File: config.mk
export PLATFORM = asap7
export DESIGN_NAME = glyph_scan_flat
export DESIGN_NICKNAME = d
export VERILOG_FILES = /design/src/rtl/glyph_pkg.sv /design/src/rtl/glyph_scan_if.sv /design/src/rtl/glyph_seg_dec.sv /design/src/rtl/glyph_scan.sv /design/src/flat_wrapper.sv
export SDC_FILE = /design/constraint.sdc
export NUM_CORES = 1
export LEC_CHECK = 0
export BUFFER_PORTS_ARGS = -buffer_cell BUFx4_ASAP7_75t_R
export CAP_MARGIN = 10
export CORE_MARGIN = 2
export CORE_UTILIZATION = 54
export CORNER = TC
export DETAILED_ROUTE_END_ITERATION = 12
export GPL_TIMING_DRIVEN = 0
export PLACE_DENSITY = 0.85
export SYNTH_ARGS = -nofsm -noshare
export SYNTH_HDL_FRONTEND = slang
export SYNTH_HIERARCHICAL = 1
export SYNTH_MINIMUM_KEEP_SIZE = 0
export SYNTH_SLANG_ARGS = --single-unit
File: constraint.sdc
# times in ps, capacitances in fF
create_clock -name clk -period 310 [get_ports clk]
set_input_delay 46.5 -clock clk [delete_from_list [all_inputs] [get_ports clk]]
set_output_delay 46.5 -clock clk [all_outputs]
set_load 5 [all_outputs]
File: src/rtl/glyph_pkg.sv
// Glyph codes shared by the text-selection logic and the display driver,
// plus the code-to-segment lookup used by the seven-segment decoder.
package glyph_pkg;

    localparam int unsigned GLYPH_W = 5;
    localparam int unsigned SEG_W   = 7;
    localparam int unsigned DIGITS  = 4;
    localparam int unsigned WORD_W  = GLYPH_W * DIGITS;

    localparam logic [GLYPH_W-1:0] GLYPH_0          = 5'd0;
    localparam logic [GLYPH_W-1:0] GLYPH_1          = 5'd1;
    localparam logic [GLYPH_W-1:0] GLYPH_2          = 5'd2;
    localparam logic [GLYPH_W-1:0] GLYPH_3          = 5'd3;
    localparam logic [GLYPH_W-1:0] GLYPH_4          = 5'd4;
    localparam logic [GLYPH_W-1:0] GLYPH_5          = 5'd5;
    localparam logic [GLYPH_W-1:0] GLYPH_6          = 5'd6;
    localparam logic [GLYPH_W-1:0] GLYPH_7          = 5'd7;
    localparam logic [GLYPH_W-1:0] GLYPH_8          = 5'd8;
    localparam logic [GLYPH_W-1:0] GLYPH_9          = 5'd9;
    localparam logic [GLYPH_W-1:0] GLYPH_A          = 5'd10;
    localparam logic [GLYPH_W-1:0] GLYPH_B          = 5'd11;
    localparam logic [GLYPH_W-1:0] GLYPH_C          = 5'd12;
    localparam logic [GLYPH_W-1:0] GLYPH_D          = 5'd13;
    localparam logic [GLYPH_W-1:0] GLYPH_E          = 5'd14;
    localparam logic [GLYPH_W-1:0] GLYPH_F          = 5'd15;
    localparam logic [GLYPH_W-1:0] GLYPH_H          = 5'd16;
    localparam logic [GLYPH_W-1:0] GLYPH_L          = 5'd17;
    localparam logic [GLYPH_W-1:0] GLYPH_N          = 5'd18;
    localparam logic [GLYPH_W-1:0] GLYPH_O          = 5'd19;
    localparam logic [GLYPH_W-1:0] GLYPH_P          = 5'd20;
    localparam logic [GLYPH_W-1:0] GLYPH_R          = 5'd21;
    localparam logic [GLYPH_W-1:0] GLYPH_T          = 5'd22;
    localparam logic [GLYPH_W-1:0] GLYPH_U          = 5'd23;
    localparam logic [GLYPH_W-1:0] GLYPH_Y          = 5'd24;
    localparam logic [GLYPH_W-1:0] GLYPH_DASH       = 5'd25;
    localparam logic [GLYPH_W-1:0] GLYPH_UNDERSCORE = 5'd26;
    localparam logic [GLYPH_W-1:0] GLYPH_BLANK      = 5'd31;

    localparam logic [SEG_W-1:0] SEG_BLANK = 7'h7F;

    // Active-low {g,f,e,d,c,b,a}; codes 27..30 are unassigned and stay dark.
    function automatic logic [SEG_W-1:0] glyph_seg(input logic [GLYPH_W-1:0] code);
        logic [SEG_W-1:0] s;
        s = SEG_BLANK;
        case (code)
            GLYPH_0:          s = 7'h40;
            GLYPH_1:          s = 7'h79;
            GLYPH_2:          s = 7'h24;
            GLYPH_3:          s = 7'h30;
            GLYPH_4:          s = 7'h19;
            GLYPH_5:          s = 7'h12;
            GLYPH_6:          s = 7'h02;
            GLYPH_7:          s = 7'h78;
            GLYPH_8:          s = 7'h00;
            GLYPH_9:          s = 7'h10;
            GLYPH_A:          s = 7'h08;
            GLYPH_B:          s = 7'h03;
            GLYPH_C:          s = 7'h46;
            GLYPH_D:          s = 7'h21;
            GLYPH_E:          s = 7'h06;
            GLYPH_F:          s = 7'h0E;
            GLYPH_H:          s = 7'h09;
            GLYPH_L:          s = 7'h47;
            GLYPH_N:          s = 7'h2B;
            GLYPH_O:          s = 7'h23;
            GLYPH_P:          s = 7'h0C;
            GLYPH_R:          s = 7'h2F;
            GLYPH_T:          s = 7'h07;
            GLYPH_U:          s = 7'h41;
            GLYPH_Y:          s = 7'h11;
            GLYPH_DASH:       s = 7'h3F;
            GLYPH_UNDERSCORE: s = 7'h77;
            default:          s = SEG_BLANK;
        endcase
        return s;
    endfunction

endpackage

File: src/rtl/glyph_scan_if.sv
// Glyph word input and display-pin bundle between the text logic (master)
// and the scanning display driver (slave).
interface glyph_scan_if;
    import glyph_pkg::*;

    logic [WORD_W-1:0] glyph_word;
    logic              load;
    logic              blink_en;
    logic [DIGITS-1:0] an;
    logic [SEG_W-1:0]  seg;
    logic              frame_done;
    logic              pending;

    modport master (
        output glyph_word, load, blink_en,
        input  an, seg, frame_done, pending
    );

    modport slave (
        input  glyph_word, load, blink_en,
        output an, seg, frame_done, pending
    );

endinterface

File: src/rtl/glyph_seg_dec.sv
// Combinational 5-bit glyph code to active-low seven-segment decoder.
module glyph_seg_dec
    import glyph_pkg::*;
(
    input  logic [GLYPH_W-1:0] code,
    output logic [SEG_W-1:0]   seg
);

    assign seg = glyph_seg(code);

endmodule

File: src/rtl/glyph_scan.sv
// Four-digit common-anode scan driver: round-robin digit slots, frame-aligned
// word updates so the display never tears, and optional whole-display blink.
module glyph_scan
    import glyph_pkg::*;
#(
    parameter int unsigned SCAN_DIV     = 100000,
    parameter int unsigned BLINK_FRAMES = 64
) (
    input  logic         clk,
    input  logic         rst_n,
    glyph_scan_if.slave  bus
);

    localparam int unsigned TICK_W  = $clog2(SCAN_DIV);
    localparam int unsigned BLINK_W = (BLINK_FRAMES > 1) ? $clog2(BLINK_FRAMES) : 1;
    localparam logic [WORD_W-1:0] WORD_BLANK = '1;

    logic [TICK_W-1:0]  tick_q, tick_d;
    logic [1:0]         idx_q, idx_d;
    logic [WORD_W-1:0]  pend_word_q, pend_word_d;
    logic               pend_flag_q, pend_flag_d;
    logic [WORD_W-1:0]  act_word_q, act_word_d;
    logic [BLINK_W-1:0] blink_cnt_q, blink_cnt_d;
    logic               blink_phase_q, blink_phase_d;
    logic [DIGITS-1:0]  an_q, an_d;
    logic [SEG_W-1:0]   seg_q, seg_d;
    logic               frame_done_q, frame_done_d;

    logic               tick_wrap;
    logic               boundary;
    logic [GLYPH_W-1:0] slot_code;
    logic [SEG_W-1:0]   dec_seg;

    always_comb begin
        slot_code = GLYPH_BLANK;
        case (idx_q)
            2'd0:    slot_code = act_word_q[19:15];
            2'd1:    slot_code = act_word_q[14:10];
            2'd2:    slot_code = act_word_q[9:5];
            default: slot_code = act_word_q[4:0];
        endcase
    end

    glyph_seg_dec u_dec (
        .code (slot_code),
        .seg  (dec_seg)
    );

    always_comb begin
        tick_wrap     = (tick_q == TICK_W'(SCAN_DIV - 1));
        boundary      = tick_wrap && (idx_q == 2'd3);

        tick_d        = tick_wrap ? '0 : tick_q + TICK_W'(1);
        idx_d         = idx_q;
        pend_word_d   = pend_word_q;
        pend_flag_d   = pend_flag_q;
        act_word_d    = act_word_q;
        blink_cnt_d   = blink_cnt_q;
        blink_phase_d = blink_phase_q;
        frame_done_d  = boundary;

        if (tick_wrap) begin
            idx_d = idx_q + 2'd1;
        end

        if (bus.load) begin
            pend_word_d = bus.glyph_word;
            pend_flag_d = 1'b1;
        end

        // A load landing on the boundary cycle stays pending for the next frame.
        if (boundary) begin
            if (pend_flag_q) begin
                act_word_d = pend_word_q;
            end
            if (!bus.load) begin
                pend_flag_d = 1'b0;
            end
            if (blink_cnt_q == BLINK_W'(BLINK_FRAMES - 1)) begin
                blink_cnt_d   = '0;
                blink_phase_d = ~blink_phase_q;
            end else begin
                blink_cnt_d = blink_cnt_q + BLINK_W'(1);
            end
        end

        // First tick of each slot keeps all anodes off to avoid ghosting.
        an_d  = (tick_q == '0) ? 4'b1111 : ~(4'b1000 >> idx_q);
        seg_d = (bus.blink_en && blink_phase_q) ? SEG_BLANK : dec_seg;
    end

    always_ff @(posedge clk) begin
        if (!rst_n) begin
            tick_q        <= '0;
            idx_q         <= '0;
            pend_word_q   <= WORD_BLANK;
            pend_flag_q   <= 1'b0;
            act_word_q    <= WORD_BLANK;
            blink_cnt_q   <= '0;
            blink_phase_q <= 1'b0;
            an_q          <= 4'b1111;
            seg_q         <= SEG_BLANK;
            frame_done_q  <= 1'b0;
        end else begin
            tick_q        <= tick_d;
            idx_q         <= idx_d;
            pend_word_q   <= pend_word_d;
            pend_flag_q   <= pend_flag_d;
            act_word_q    <= act_word_d;
            blink_cnt_q   <= blink_cnt_d;
            blink_phase_q <= blink_phase_d;
            an_q          <= an_d;
            seg_q         <= seg_d;
            frame_done_q  <= frame_done_d;
        end
    end

    assign bus.an         = an_q;
    assign bus.seg        = seg_q;
    assign bus.frame_done = frame_done_q;
    assign bus.pending    = pend_flag_q;

endmodule

File: src/flat_wrapper.sv
// flat-port wrapper written by rule: the top's interface ports become plain ports
module glyph_scan_flat import glyph_pkg::*;
#(
    parameter int unsigned SCAN_DIV     = 100000,
    parameter int unsigned BLINK_FRAMES = 64
)
  (clk, rst_n, bus_glyph_word, bus_load, bus_blink_en, bus_an, bus_seg, bus_frame_done, bus_pending);
  glyph_scan_if bus_i ();
  input  logic clk;
  input  logic rst_n;
  input wire logic [$bits(bus_i.glyph_word)-1:0] bus_glyph_word;
  input wire logic [$bits(bus_i.load)-1:0] bus_load;
  input wire logic [$bits(bus_i.blink_en)-1:0] bus_blink_en;
  output wire logic [$bits(bus_i.an)-1:0] bus_an;
  output wire logic [$bits(bus_i.seg)-1:0] bus_seg;
  output wire logic [$bits(bus_i.frame_done)-1:0] bus_frame_done;
  output wire logic [$bits(bus_i.pending)-1:0] bus_pending;
  assign bus_i.glyph_word = bus_glyph_word;
  assign bus_i.load = bus_load;
  assign bus_i.blink_en = bus_blink_en;
  assign bus_an = bus_i.an;
  assign bus_seg = bus_i.seg;
  assign bus_frame_done = bus_i.frame_done;
  assign bus_pending = bus_i.pending;
  glyph_scan #(.SCAN_DIV(SCAN_DIV), .BLINK_FRAMES(BLINK_FRAMES)) u_core (.clk(clk), .rst_n(rst_n), .bus(bus_i));
endmodule
==> results of run 1 <==
==> layout make-up <==
class / instances / share of cell area
Inverter: 35 / 0.0251
Sequential cell: 79 / 0.334
Timing Repair Buffer: 56 / 0.0800
Clock inverter: 4 / 0.0125
Clock buffer: 12 / 0.0251
Multi-Input combinational cell: 305 / 0.448
Buffer: 33 / 0.0443
Tap cell: 74 / 0.0312
==> through the flow <==
stage          total power, mW  utilization  TNS (ps)  cells
2_1_floorplan            0.350            -     -3.90    452
3_3_place_gp             0.363        0.625      -118    562
3_5_place_dp             0.364        0.625      -124    562
4_1_cts                  0.588        0.666     -6.14    590
5_1_grt                  0.600        0.674     -68.4    598
6_report                 0.587        0.674     -13.8    598
==> cell usage after synthesis (2+ instances only) <==
master    instances
DFFHQNx1         79
NAND2x1          41
AO21x1           38
OR2x2            37
INVx1            32
OA211x2          29
AND2x2           28
BUFx2            27
AOI21x1          22
OR3x1            20
AND3x1           17
OAI21x1          17
OR5x1            11
OR4x1            10
NOR3x1            8
AND4x1            5
BUFx3             5
OA21x2            5
AO221x1           4
XOR2x2            4
INVx2             2
NOR2x1            2
==> placed cells by master (no fill, tap or decap), types with 11 or more instances in the layout <==
cell type  synthesis  layout
OR2x2             37      37
AND3x1            17      17
DFFHQNx1          79      78
AO21x1            38      35
OR5x1             11      11
OA211x2           29      29
BUFx3              5      19
BUFx4              0      36
AND2x2            28      27
AOI21x1           22      22
OAI21x1           17      17
NAND2x1           41      41
OR3x1             20      20
INVx1             32      28
BUFx2             27      32
==> worst paths after layout <==
kind / start / to / slack, ps / cells past startpoint
worst max-delay path: u_core/idx_q[0] / u_core/bus.seg[2] / -4 / 9
worst min-delay path: bus_glyph_word[18] / u_core/pend_word_q[18] / 20 / 3
worst max register to register: u_core/idx_q[0] / u_core/bus.seg[2] / -4 / 9
worst min register to register: u_core/blink_cnt_q[5] / u_core/blink_cnt_q[5] / 57 / 1
==> report_power, final <==
part	internal, mW	leakage [nW]	total, mW	switching (mW)
combinational	0.0238	52.5	0.0434	0.0196
sequential	0.304	17.2	0.308	0.00376
clock	0.116	2.90	0.235	0.120
total	0.444	72.6	0.587	0.143
==> what timing repair did <==
item                       in CTS  in global routing
pin swaps                       2                  3
cloned                          1                  0
setup buffers                  11                  7
hold buffers                    0                  1
resized for setup              13                  5
hold endpoints to repair        0                  1
setup endpoints to repair      10                 22
==> worst min-delay path, stage by stage <==
cell and delay [ps]:
BUFx4 21, OR2x2 22, AO21x1 20
==> cells by family after synthesis <==
| kind of cell | Yosys count | synth area share |
|---|---|---|
| simple gates | 179 | 0.289 |
| compound gates | 121 | 0.228 |
| flops | 79 | 0.397 |
| buf+inv | 68 | 0.0714 |
| xor+xnor | 5 | 0.0138 |
==> per-layer routing <==
metal | global-route usage | part of all wire
M7 | 0 | 0
M6 | 0 | 0
M5 | 0.0164 | 0.032
M4 | 0.0202 | 0.080
M3 | 0.131 | 0.53
M2 | 0.132 | 0.36
==> flip-flops by register name (all words and copies together) (netlist names) <==
signal and flops:
u_core/tick_q 17, u_core/blink_phase_q 1, u_core/bus.pending 1, u_core/bus.frame_done 1, u_core/bus.seg 7, u_core/bus.an 4
u_core/act_word_q 20, u_core/idx_q 2, u_core/blink_cnt_q 6, u_core/pend_word_q 20
==> metrics.txt, run 1 <==
# TYPE chip_impl_metric gauge
chip_impl_metric{name="cellPowerDensity",unit="nW/um2"} 8500
chip_impl_info{name="rsz_0062_raised_after_global_routing",value="true"} 1
chip_impl_metric{name="multi_input_comb_area",unit="um2"} 30.9
chip_impl_metric{name="finalHoldViolCount",unit=""} 0
chip_impl_metric{name="place_ws",unit="ps"} -26.4
chip_impl_metric{name="synth_nets",unit=""} 476
chip_impl_info{name="tritoncts",value="built"} 1
chip_impl_metric{name="dr.first_iter.drc_count",unit=""} 155
chip_impl_metric{name="worst_slew_pin_slew",unit="ps"} 62.6
chip_impl_metric{name="die_x",unit="um"} 14.4
chip_impl_metric{name="num-nets-final",unit=""} 543
chip_impl_metric{name="m2_length",unit="um"} 391
chip_impl_metric{name="totalWireLength",unit="mm"} 1.08
chip_impl_metric{name="port-buffer-count",unit=""} 36
chip_impl_metric{name="per_instance_average_area_after_synthesis",unit="um2"} 0.128
chip_impl_metric{name="synth_sequential_area_ratio",unit=""} 0.397
chip_impl_metric{name="cts-root-to-sink-buffers",unit=""} 2
chip_impl_info{name="cp_cell_sequence",value="BUFx6f -> NAND2x1 -> OA211x2 -> AO21x2 -> BUFx6f -> AO21x1 -> AOI22x1 -> OA222x2 -> OR2x2"} 1
chip_impl_metric{name="grt_max_degree",unit=""} 16
chip_impl_metric{name="globalRouteTotalUtil",unit=""} 0.0621
chip_impl_metric{name="worst_clock_skew",unit="ps"} 7.32
chip_impl_info{name="cp_max_delay_cell",value="DFFHQNx2"} 1
chip_impl_metric{name="clkSinkCount",unit=""} 79
chip_impl_metric{name="synth.ff_latch_count",unit=""} 79
chip_impl_info{name="timing.critical_path.to_type",value="register"} 1
chip_impl_metric{name="fmax",unit="GHz"} 3.18
chip_impl_metric{name="synth.top_cell.area_share",unit=""} 0.397
chip_impl_metric{name="antenna-diode-count",unit=""} 0
chip_impl_info{name="timing_worst_setup_path_type",value="reg2reg"} 1
chip_impl_metric{name="m4_wirelength",unit="um"} 86
chip_impl_info{name="synth_area_leaders",value="DFFHQNx1, NAND2x1, OA211x2"} 1
chip_impl_metric{name="timing.final.crit_period",unit="ps"} 314
chip_impl_metric{name="async_flop_share",unit=""} 0
chip_impl_metric{name="place_hpwl",unit="um"} 800
chip_impl_metric{name="drt_drc_violations_left",unit=""} 0
chip_impl_metric{name="floorplan.die_area",unit="um2"} 206
chip_impl_info{name="synth_ff_type",value="DFFHQNx1"} 1
chip_impl_metric{name="synth_cells",unit=""} 452
chip_impl_metric{name="register_clock_pin_slew_on_the_reported_worst_setup_and_hold_paths",unit="ps"} 45
chip_impl_metric{name="irDropWorstVdd",unit="uV"} 4750
chip_impl_metric{name="worstPathMaxFanout",unit=""} 10
chip_impl_metric{name="final_setup_slack_of_the_worst_path",unit="ps"} -4.48
chip_impl_metric{name="setup_viol",unit=""} 5
chip_impl_info{name="timing.hold.worst.class",value="in2reg"} 1
chip_impl_metric{name="synth_cell_type_count",unit=""} 31
chip_impl_metric{name="via_per_inst",unit=""} 6.96
chip_impl_metric{name="die_y",unit="um"} 14.4
chip_impl_metric{name="critical_path.n_buffers_inverters",unit=""} 2
chip_impl_metric{name="first_global_vias",unit=""} 3876
chip_impl_metric{name="arrival",unit="ps"} 370
chip_impl_metric{name="num_io_pins",unit=""} 37
chip_impl_metric{name="drtAntennaViolNets",unit=""} 0
chip_impl_metric{name="holdWs",unit="ps"} 20.3
chip_impl_metric{name="highest_cell_delay_on_the_worst_timing_path",unit="ps"} 75
chip_impl_metric{name="synthesis.area",unit="um2"} 58.0
chip_impl_metric{name="globalRoute.totalOverflow",unit=""} 0
chip_impl_metric{name="report.final.slew_viol_count",unit=""} 0
chip_impl_info{name="critical_path.startpoint_type",value="register"} 1
chip_impl_metric{name="fraction_of_layout_instances_using_a_drive_strength_above_1",unit=""} 0.424
chip_impl_metric{name="wl_per_cell",unit="um"} 1.80
chip_impl_metric{name="grt_first_pass_wirelength",unit="mm"} 1.75
chip_impl_info{name="outcome",value="finished, violations left"} 1
chip_impl_metric{name="fin_crit_sh",unit=""} 1.01
chip_impl_metric{name="n_fill_cell",unit=""} 494
chip_impl_metric{name="route.m3.wl",unit="um"} 566
chip_impl_info{name="crit_path_frequent_cell",value="BUFx6f"} 1
chip_impl_metric{name="starting_density_of_the_core",unit=""} 0.566
chip_impl_metric{name="insertion_delay",unit="ps"} 68
chip_impl_metric{name="maxCapViolCount",unit=""} 0
chip_impl_metric{name="final_cell_area",unit="um2"} 69.1
chip_impl_metric{name="cp_data_required_time",unit="ps"} 366
chip_impl_metric{name="layout_area_overhead",unit="%"} 19.1
chip_impl_metric{name="htree_levels",unit=""} 3
chip_impl_info{name="failing_checks",value="setup timing"} 1
chip_impl_info{name="yosysTopAreaCell",value="DFFHQNx1"} 1
chip_impl_info{name="ctsRootBufferMaster",value="BUFx2"} 1
chip_impl_metric{name="worst_slew_margin_rel",unit=""} 0.804
chip_impl_info{name="critical-path-top-delay-family",value="compound AO/OA/AOI/OAI gates"} 1
chip_impl_metric{name="p_leak",unit="nW"} 72.6
chip_impl_metric{name="ys_warn_count",unit=""} 34
chip_impl_metric{name="fp.coreArea",unit="um2"} 102
chip_impl_metric{name="gp_routability_congestion",unit=""} 0.571
chip_impl_metric{name="routed_via_count",unit=""} 4162
chip_impl_metric{name="row_count",unit=""} 37
chip_impl_metric{name="postPlaceCellArea",unit="um2"} 64.1
chip_impl_metric{name="drt_pass1_iterations",unit=""} 4
chip_impl_metric{name="number_of_buffers_added_by_the_clock_tree_synthesis_step",unit=""} 9
chip_impl_metric{name="regArea",unit="um2"} 23.1
No activity file was read; power rests on OpenSTA's default activity.
==> run 2, diff against run 1 <==
- CORE_UTILIZATION: 54 -> 60
- PLACE_DENSITY: 0.85 -> 0.89
- clock period: 310 -> 360 ps (I/O delays scaled with it)
==> run 2 against run 1 <==
The run now ends clean. Combinational power down 18%. Die area down 7.3%. Clock power down 32%. Critical endpoint is now u_core/bus.seg[3]. Non-clock buffer count down 18. Sequential power down 14%. Critical path type unchanged.
==> metrics.txt, run 2 (synthesis gave the netlist of run 1 again) <==
# TYPE chip_impl_metric gauge
chip_impl_metric{name="via_per_inst",unit=""} 7.08
chip_impl_metric{name="totalWireLength",unit="mm"} 1.03
chip_impl_info{name="layout.cells.most_common",value="DFFHQNx1"} 1
chip_impl_metric{name="numPlacedInstances",unit=""} 558
chip_impl_metric{name="worst_slew_margin_rel",unit=""} 0.808
chip_impl_metric{name="num_io_pins",unit=""} 37
chip_impl_metric{name="cellPowerDensity",unit="nW/um2"} 6970
chip_impl_metric{name="routed_via_count",unit=""} 4079
chip_impl_metric{name="arrival",unit="ps"} 406
chip_impl_metric{name="worstPathMaxFanout",unit=""} 10
chip_impl_metric{name="fp.coreArea",unit="um2"} 92.4
chip_impl_metric{name="starting_density_of_the_core",unit=""} 0.628
chip_impl_metric{name="finalHoldViolCount",unit=""} 0
chip_impl_metric{name="dr.first_iter.drc_count",unit=""} 109
chip_impl_metric{name="htree_levels",unit=""} 3
chip_impl_metric{name="fin_crit_sh",unit=""} 0.971
chip_impl_metric{name="die_y",unit="um"} 13.8
chip_impl_metric{name="cp_data_required_time",unit="ps"} 416
chip_impl_metric{name="place_hpwl",unit="um"} 792
chip_impl_metric{name="postPlaceCellArea",unit="um2"} 63.7
chip_impl_metric{name="drtAntennaViolNets",unit=""} 0
chip_impl_metric{name="holdWs",unit="ps"} 9.78
chip_impl_metric{name="grt_first_pass_wirelength",unit="mm"} 1.70
chip_impl_metric{name="drt_drc_violations_left",unit=""} 0
chip_impl_metric{name="antenna-diode-count",unit=""} 0
chip_impl_metric{name="floorplan.die_area",unit="um2"} 191
chip_impl_info{name="timing_worst_setup_path_type",value="reg2reg"} 1
chip_impl_metric{name="setup_total_negative_slack",unit="ps"} 0
chip_impl_metric{name="first_global_vias",unit=""} 3797
chip_impl_metric{name="report.final.slew_viol_count",unit=""} 0
chip_impl_metric{name="globalRoute.totalOverflow",unit=""} 0
chip_impl_info{name="outcome",value="completed"} 1
chip_impl_metric{name="port-buffer-count",unit=""} 36
chip_impl_info{name="rsz_0062_raised_after_global_routing",value="false"} 1
chip_impl_metric{name="layout_area_overhead",unit="%"} 14.1
chip_impl_metric{name="fraction_of_layout_instances_using_a_drive_strength_above_1",unit=""} 0.393
chip_impl_metric{name="insertion_delay",unit="ps"} 69
chip_impl_metric{name="number_of_buffers_added_by_the_clock_tree_synthesis_step",unit=""} 9
chip_impl_info{name="final_cell_mix",value="DFFHQNx1, NAND2x1, AO21x1, OR2x2, BUFx4"} 1
chip_impl_metric{name="globalRouteTotalUtil",unit=""} 0.0651
chip_impl_metric{name="grt_max_degree",unit=""} 17
chip_impl_metric{name="die_x",unit="um"} 13.8
chip_impl_metric{name="layout.cells.non_filler",unit=""} 576
chip_impl_metric{name="final_setup_slack_of_the_worst_path",unit="ps"} 10.4
chip_impl_metric{name="totalPowerFinal",unit="uW"} 461
chip_impl_metric{name="drt_pass1_iterations",unit=""} 3
chip_impl_metric{name="row_count",unit=""} 35
chip_impl_info{name="critical_path.startpoint_type",value="register"} 1
chip_impl_metric{name="gp_routability_congestion",unit=""} 0.557
chip_impl_metric{name="final_core_util",unit=""} 0.716
chip_impl_metric{name="wl_per_cell",unit="um"} 1.78
chip_impl_info{name="timing.critical_path.to_type",value="register"} 1
chip_impl_info{name="reg.largest.list",value="u_core/act_word_q (20), u_core/pend_word_q (20), u_core/tick_q (17)"} 1
chip_impl_metric{name="setup_viol",unit=""} 0
chip_impl_metric{name="place_ws",unit="ps"} -11.9
chip_impl_info{name="timing.hold.worst.class",value="in2reg"} 1
chip_impl_metric{name="fmax",unit="GHz"} 2.86
chip_impl_metric{name="clkSinkCount",unit=""} 79
chip_impl_metric{name="maxCapViolCount",unit=""} 0
chip_impl_metric{name="register_clock_pin_slew_on_the_reported_worst_setup_and_hold_paths",unit="ps"} 47
chip_impl_info{name="ctsRootBufferMaster",value="BUFx2"} 1
chip_impl_metric{name="n_fill_cell",unit=""} 470
chip_impl_metric{name="worst_clock_skew",unit="ps"} 7.45
chip_impl_metric{name="irDropWorstVdd",unit="uV"} 2760
chip_impl_info{name="tritoncts",value="built"} 1
chip_impl_metric{name="cts_hold_repair.buffers",unit=""} 0
chip_impl_metric{name="final_cell_area",unit="um2"} 66.2
chip_impl_metric{name="num-nets-final",unit=""} 525
chip_impl_metric{name="p_leak",unit="nW"} 65.2
chip_impl_metric{name="timing.final.crit_period",unit="ps"} 350
chip_impl_metric{name="worst_slew_pin_slew",unit="ps"} 61.5
chip_impl_metric{name="cts-root-to-sink-buffers",unit=""} 2
run 2: cell count changes in the layout (fill, tap and decap cells not counted), moves of 2 or more:
cell and delta:
INVx2 +3, INVx3 -4, BUFx3 -11, BUFx2 +3, CKINVDCx6p67 +2, BUFx6f -9
BUFx24 -2, AO21x1 +3, AO21x2 -3
run 2: path summary, 6_finish.rpt:
path / to / cells past startpoint / start / slack, ps
worst max-delay path: u_core/bus.seg[3] / 10 / u_core/idx_q[1] / 10
worst min-delay path: u_core/bus.pending / 2 / bus_load / 10
worst max register to register: u_core/bus.seg[3] / 10 / u_core/idx_q[1] / 10
worst min register to register: u_core/blink_cnt_q[5] / 1 / u_core/blink_cnt_q[5] / 58
run 2: critical path, cell delays in order (launching register included):
cell and delay [ps]:
DFFHQNx1 63, BUFx2 37, INVx2 22, OA211x2 43, AO21x1 25, BUFx3 28, INVx2 19, AND3x1 31
AO221x1 28, AO21x1 19, OR2x2 19
run 2: timing repair:
item	4_1_cts	5_1_grt
pin swaps	0	0
setup buffers	2	0
gates resized for setup	2	2
endpoints found under the setup margin	6	3
run 2: power by group:
| part | switching (mW) | total (mW) | internal, mW |
|---|---|---|---|
| combinational | 0.0160 | 0.0356 | 0.0196 |
| clock | 0.109 | 0.160 | 0.0506 |
| sequential | 0.00385 | 0.266 | 0.262 |
| total | 0.129 | 0.461 | 0.332 |
run 2: final cells by class:
cell class              count  area, um2  area share
multi-input cells         305       30.8       0.466
clock inverters             6       1.37      0.0207
well taps                  70       2.04      0.0308
clock buffers              10      0.860      0.0130
flip-flops and latches     79       23.0       0.348
plain buffers              33       2.57      0.0388
inverters                  35       1.63      0.0247
repair buffers             38       3.85      0.0582
run 2: layer usage:
metal,vias to the layer above,global-route usage,wire length (um)
M2,2182,0.138,396
M7,-,0,0
M3,185,0.133,508
M6,0,0,0
M5,0,0.0303,57
M1,1664,-,-
M4,48,0.0153,64
==> run 3, diff against run 2 <==
- CORE_MARGIN: 2 -> 1
- MAX_ROUTING_LAYER: unset -> M5
==> run 3 against run 2 <==
Hold slack gained 0.60 ps. Global-route usage grew 5.5 points. Clock skew shrank 1.2 ps. Wire length shrank 2.2%. Clock power grew 6%. Sequential cell count is the same. Cell area shrank 0.66%. Combinational power is essentially flat. Worst setup slack lost 2.9 ps. First-iteration DRC count shrank 17%. Final cell count grew 0.35%. Fmax shrank 0.83%. Critical endpoint is now u_core/bus.seg[5].
==> metrics.txt, run 3 (synthesis gave the netlist of run 1 again) <==
# TYPE chip_impl_metric gauge
chip_impl_info{name="outcome",value="completed"} 1
chip_impl_metric{name="hold_path_depth",unit=""} 2
chip_impl_metric{name="finalHoldViolCount",unit=""} 0
chip_impl_metric{name="fmax",unit="GHz"} 2.84
chip_impl_metric{name="drt_pass1_iterations",unit=""} 3
chip_impl_metric{name="wl_per_cell",unit="um"} 1.74
chip_impl_info{name="critical-path-top-delay-family",value="buffers and inverters"} 1
chip_impl_metric{name="cts-root-to-sink-buffers",unit=""} 2
chip_impl_metric{name="cellPowerDensity",unit="nW/um2"} 7150
chip_impl_metric{name="timing.final.crit_period",unit="ps"} 353
chip_impl_metric{name="setup_viol",unit=""} 0
chip_impl_metric{name="clock_power_share",unit=""} 0.359
chip_impl_metric{name="port-buffer-count",unit=""} 36
chip_impl_metric{name="regToRegSetupSlack",unit="ps"} 7
chip_impl_metric{name="layout_area_overhead",unit="%"} 13.3
chip_impl_metric{name="worst_slew_margin_rel",unit=""} 0.785
chip_impl_info{name="layout.cells.most_common",value="DFFHQNx1"} 1
chip_impl_metric{name="power.share.sequential",unit=""} 0.566
chip_impl_metric{name="postPlaceCellArea",unit="um2"} 63.8
chip_impl_metric{name="switching_share",unit=""} 0.239
chip_impl_metric{name="p_leak",unit="nW"} 65.5
chip_impl_metric{name="cts_hold_repair.buffers",unit=""} 0
chip_impl_metric{name="maxCapViolCount",unit=""} 0
chip_impl_metric{name="htree_levels",unit=""} 3
chip_impl_metric{name="layout.cells.non_filler",unit=""} 578
chip_impl_info{name="hold_path_startpoint",value="bus_load"} 1
chip_impl_metric{name="register_clock_pin_slew_on_the_reported_worst_setup_and_hold_paths",unit="ps"} 42
chip_impl_metric{name="number_of_buffers_added_by_the_clock_tree_synthesis_step",unit=""} 9
chip_impl_info{name="critical_path.reg2reg.endpoint",value="u_core/bus.seg[5]"} 1
chip_impl_metric{name="worst_clock_skew",unit="ps"} 6.28
chip_impl_info{name="ctsRootBufferMaster",value="BUFx2"} 1
chip_impl_metric{name="row_count",unit=""} 36
chip_impl_info{name="timing.hold.worst.class",value="in2reg"} 1
chip_impl_metric{name="arrival",unit="ps"} 420
chip_impl_info{name="timing.critical_path.to_type",value="register"} 1
chip_impl_metric{name="report.final.slew_viol_count",unit=""} 0
chip_impl_metric{name="dr.first_iter.drc_count",unit=""} 90
chip_impl_metric{name="die_y",unit="um"} 11.8
chip_impl_metric{name="holdWs",unit="ps"} 10.4
chip_impl_info{name="final_cell_mix",value="DFFHQNx1, NAND2x1, AO21x1, OR2x2, BUFx4"} 1
chip_impl_metric{name="first_global_vias",unit=""} 3878
chip_impl_info{name="whs_endpoint",value="u_core/bus.pending"} 1
chip_impl_metric{name="n_fill_cell",unit=""} 449
chip_impl_metric{name="multi_input_comb_area",unit="um2"} 30.8
chip_impl_info{name="critical_path.startpoint_type",value="register"} 1
chip_impl_metric{name="fp.coreArea",unit="um2"} 95.0
chip_impl_info{name="reg.largest.list",value="u_core/act_word_q (20), u_core/pend_word_q (20), u_core/tick_q (17)"} 1
chip_impl_metric{name="antenna-diode-count",unit=""} 0
chip_impl_metric{name="totalWireLength",unit="mm"} 1.00
chip_impl_info{name="cp_max_delay_cell",value="DFFHQNx1"} 1
chip_impl_metric{name="setup_total_negative_slack",unit="ps"} 0
chip_impl_metric{name="worst_slew_pin_slew",unit="ps"} 68.7
chip_impl_metric{name="p_sw",unit="uW"} 113
chip_impl_metric{name="regArea",unit="um2"} 23.0
chip_impl_metric{name="power_report.internal_total",unit="uW"} 358
chip_impl_metric{name="final_cell_area",unit="um2"} 65.7
chip_impl_metric{name="r2r.worst_path.cells",unit=""} 9
chip_impl_metric{name="pwr-share-comb",unit=""} 0.075
chip_impl_metric{name="gp_routability_congestion",unit=""} 0.589
chip_impl_metric{name="globalRouteTotalUtil",unit=""} 0.120
chip_impl_metric{name="grt_first_pass_wirelength",unit="mm"} 1.68
chip_impl_metric{name="critical_path.n_buffers_inverters",unit=""} 3
chip_impl_metric{name="numPlacedInstances",unit=""} 560
chip_impl_info{name="rsz_0062_raised_after_global_routing",value="false"} 1
chip_impl_metric{name="crit_cells",unit=""} 9
chip_impl_metric{name="starting_density_of_the_core",unit=""} 0.610
chip_impl_metric{name="cp_data_required_time",unit="ps"} 428
chip_impl_metric{name="routed_via_count",unit=""} 4146
chip_impl_metric{name="clkSinkCount",unit=""} 79
chip_impl_metric{name="insertion_delay",unit="ps"} 67
chip_impl_metric{name="worstPathMaxFanout",unit=""} 10
chip_impl_metric{name="irDropWorstVdd",unit="uV"} 2670
chip_impl_info{name="critical_path.reg2reg.startpoint",value="u_core/idx_q[0]"} 1
chip_impl_metric{name="grt_max_degree",unit=""} 14
chip_impl_metric{name="fraction_of_layout_instances_using_a_drive_strength_above_1",unit=""} 0.391
chip_impl_metric{name="drtAntennaViolNets",unit=""} 0
chip_impl_metric{name="globalRoute.totalOverflow",unit=""} 0
chip_impl_info{name="cp_cell_sequence",value="BUFx2 -> INVx1 -> OAI21x1 -> AO21x1 -> INVx1 -> OR3x1 -> AO21x1 -> OA211x2 -> OR2x2"} 1
chip_impl_metric{name="num_io_pins",unit=""} 37
chip_impl_metric{name="floorplan.die_area",unit="um2"} 140
chip_impl_metric{name="via_per_inst",unit=""} 7.17
chip_impl_info{name="timing_worst_setup_path_type",value="reg2reg"} 1
chip_impl_info{name="tritoncts",value="built"} 1
chip_impl_metric{name="totalPowerFinal",unit="uW"} 470
chip_impl_metric{name="place_hpwl",unit="um"} 767
chip_impl_metric{name="drt_drc_violations_left",unit=""} 0
chip_impl_metric{name="highest_cell_delay_on_the_worst_timing_path",unit="ps"} 65
chip_impl_metric{name="die_x",unit="um"} 11.8
chip_impl_metric{name="num-nets-final",unit=""} 525
chip_impl_metric{name="fin_crit_sh",unit=""} 0.979
-- run 3: cell count changes in the layout (fill, tap and decap cells not counted), sizes merged --
cell and change:
BUF +3, CKINVDC -3
-- run 3: power by group through the flow --
stage | combinational [mW] | sequential (mW) | clock [mW]
CTS | 0.0356 | 0.266 | 0.169
detailed placement | 0.0355 | 0.278 | 0
floorplan | 0.0247 | 0.277 | 0
finish | 0.0354 | 0.266 | 0.169
global placement | 0.0352 | 0.277 | 0
global route | 0.0371 | 0.266 | 0.177
-- run 3: repair_timing --
item	4_1_cts	5_1_grt
endpoints found under the setup margin	6	2
resized for setup	2	2
cloned	0	0
setup buffers	2	0
-- run 3: area by class of cell --
type                    instances  area share
well taps                      72      0.0319
flip-flops and latches         79       0.350
plain buffers                  33      0.0393
multi-input cells             305       0.469
inverters                      35      0.0246
repair buffers                 38      0.0585
clock buffers                  13      0.0226
clock inverters                 3     0.00377
-- run 3: worst max path at each step --
stage	start	end	slack, ps
2_1_floorplan	u_core/idx_q[1]	u_core/bus.seg[0]	24
3_3_place_gp	u_core/idx_q[1]	u_core/bus.seg[3]	-13
3_5_place_dp	u_core/idx_q[1]	u_core/bus.seg[0]	-11
4_1_cts	u_core/idx_q[1]	u_core/bus.seg[4]	7
5_1_grt	u_core/idx_q[0]	u_core/bus.seg[5]	3
6_report	u_core/idx_q[0]	u_core/bus.seg[5]	7
-- run 3: per-stage QoR --
stage,worst slack [ps],utilization
5_1_grt,2.95,0.692
4_1_cts,7.31,0.692
3_3_place_gp,-12.8,0.671
3_5_place_dp,-11.3,0.671
2_1_floorplan,24.4,-
6_report,7.45,0.692
-- run 3: layer usage --
metal / global-route usage / up-vias / wire length (um)
M1: - / 1664 / -
M2: 0.194 / 2208 / 369
M3: 0.197 / 244 / 522
M4: 0.0259 / 30 / 83
M5: 0.0280 / 0 / 29
M6: - / 0 / 0
M7: - / - / 0
-- run 3: worst reg2reg max path: stages (launching register included) --
cell and delay (ps):
DFFHQNx1 65, BUFx2 38, INVx1 40, OAI21x1 20, AO21x1 35, INVx1 34, OR3x1 40, AO21x1 22
OA211x2 34, OR2x2 24
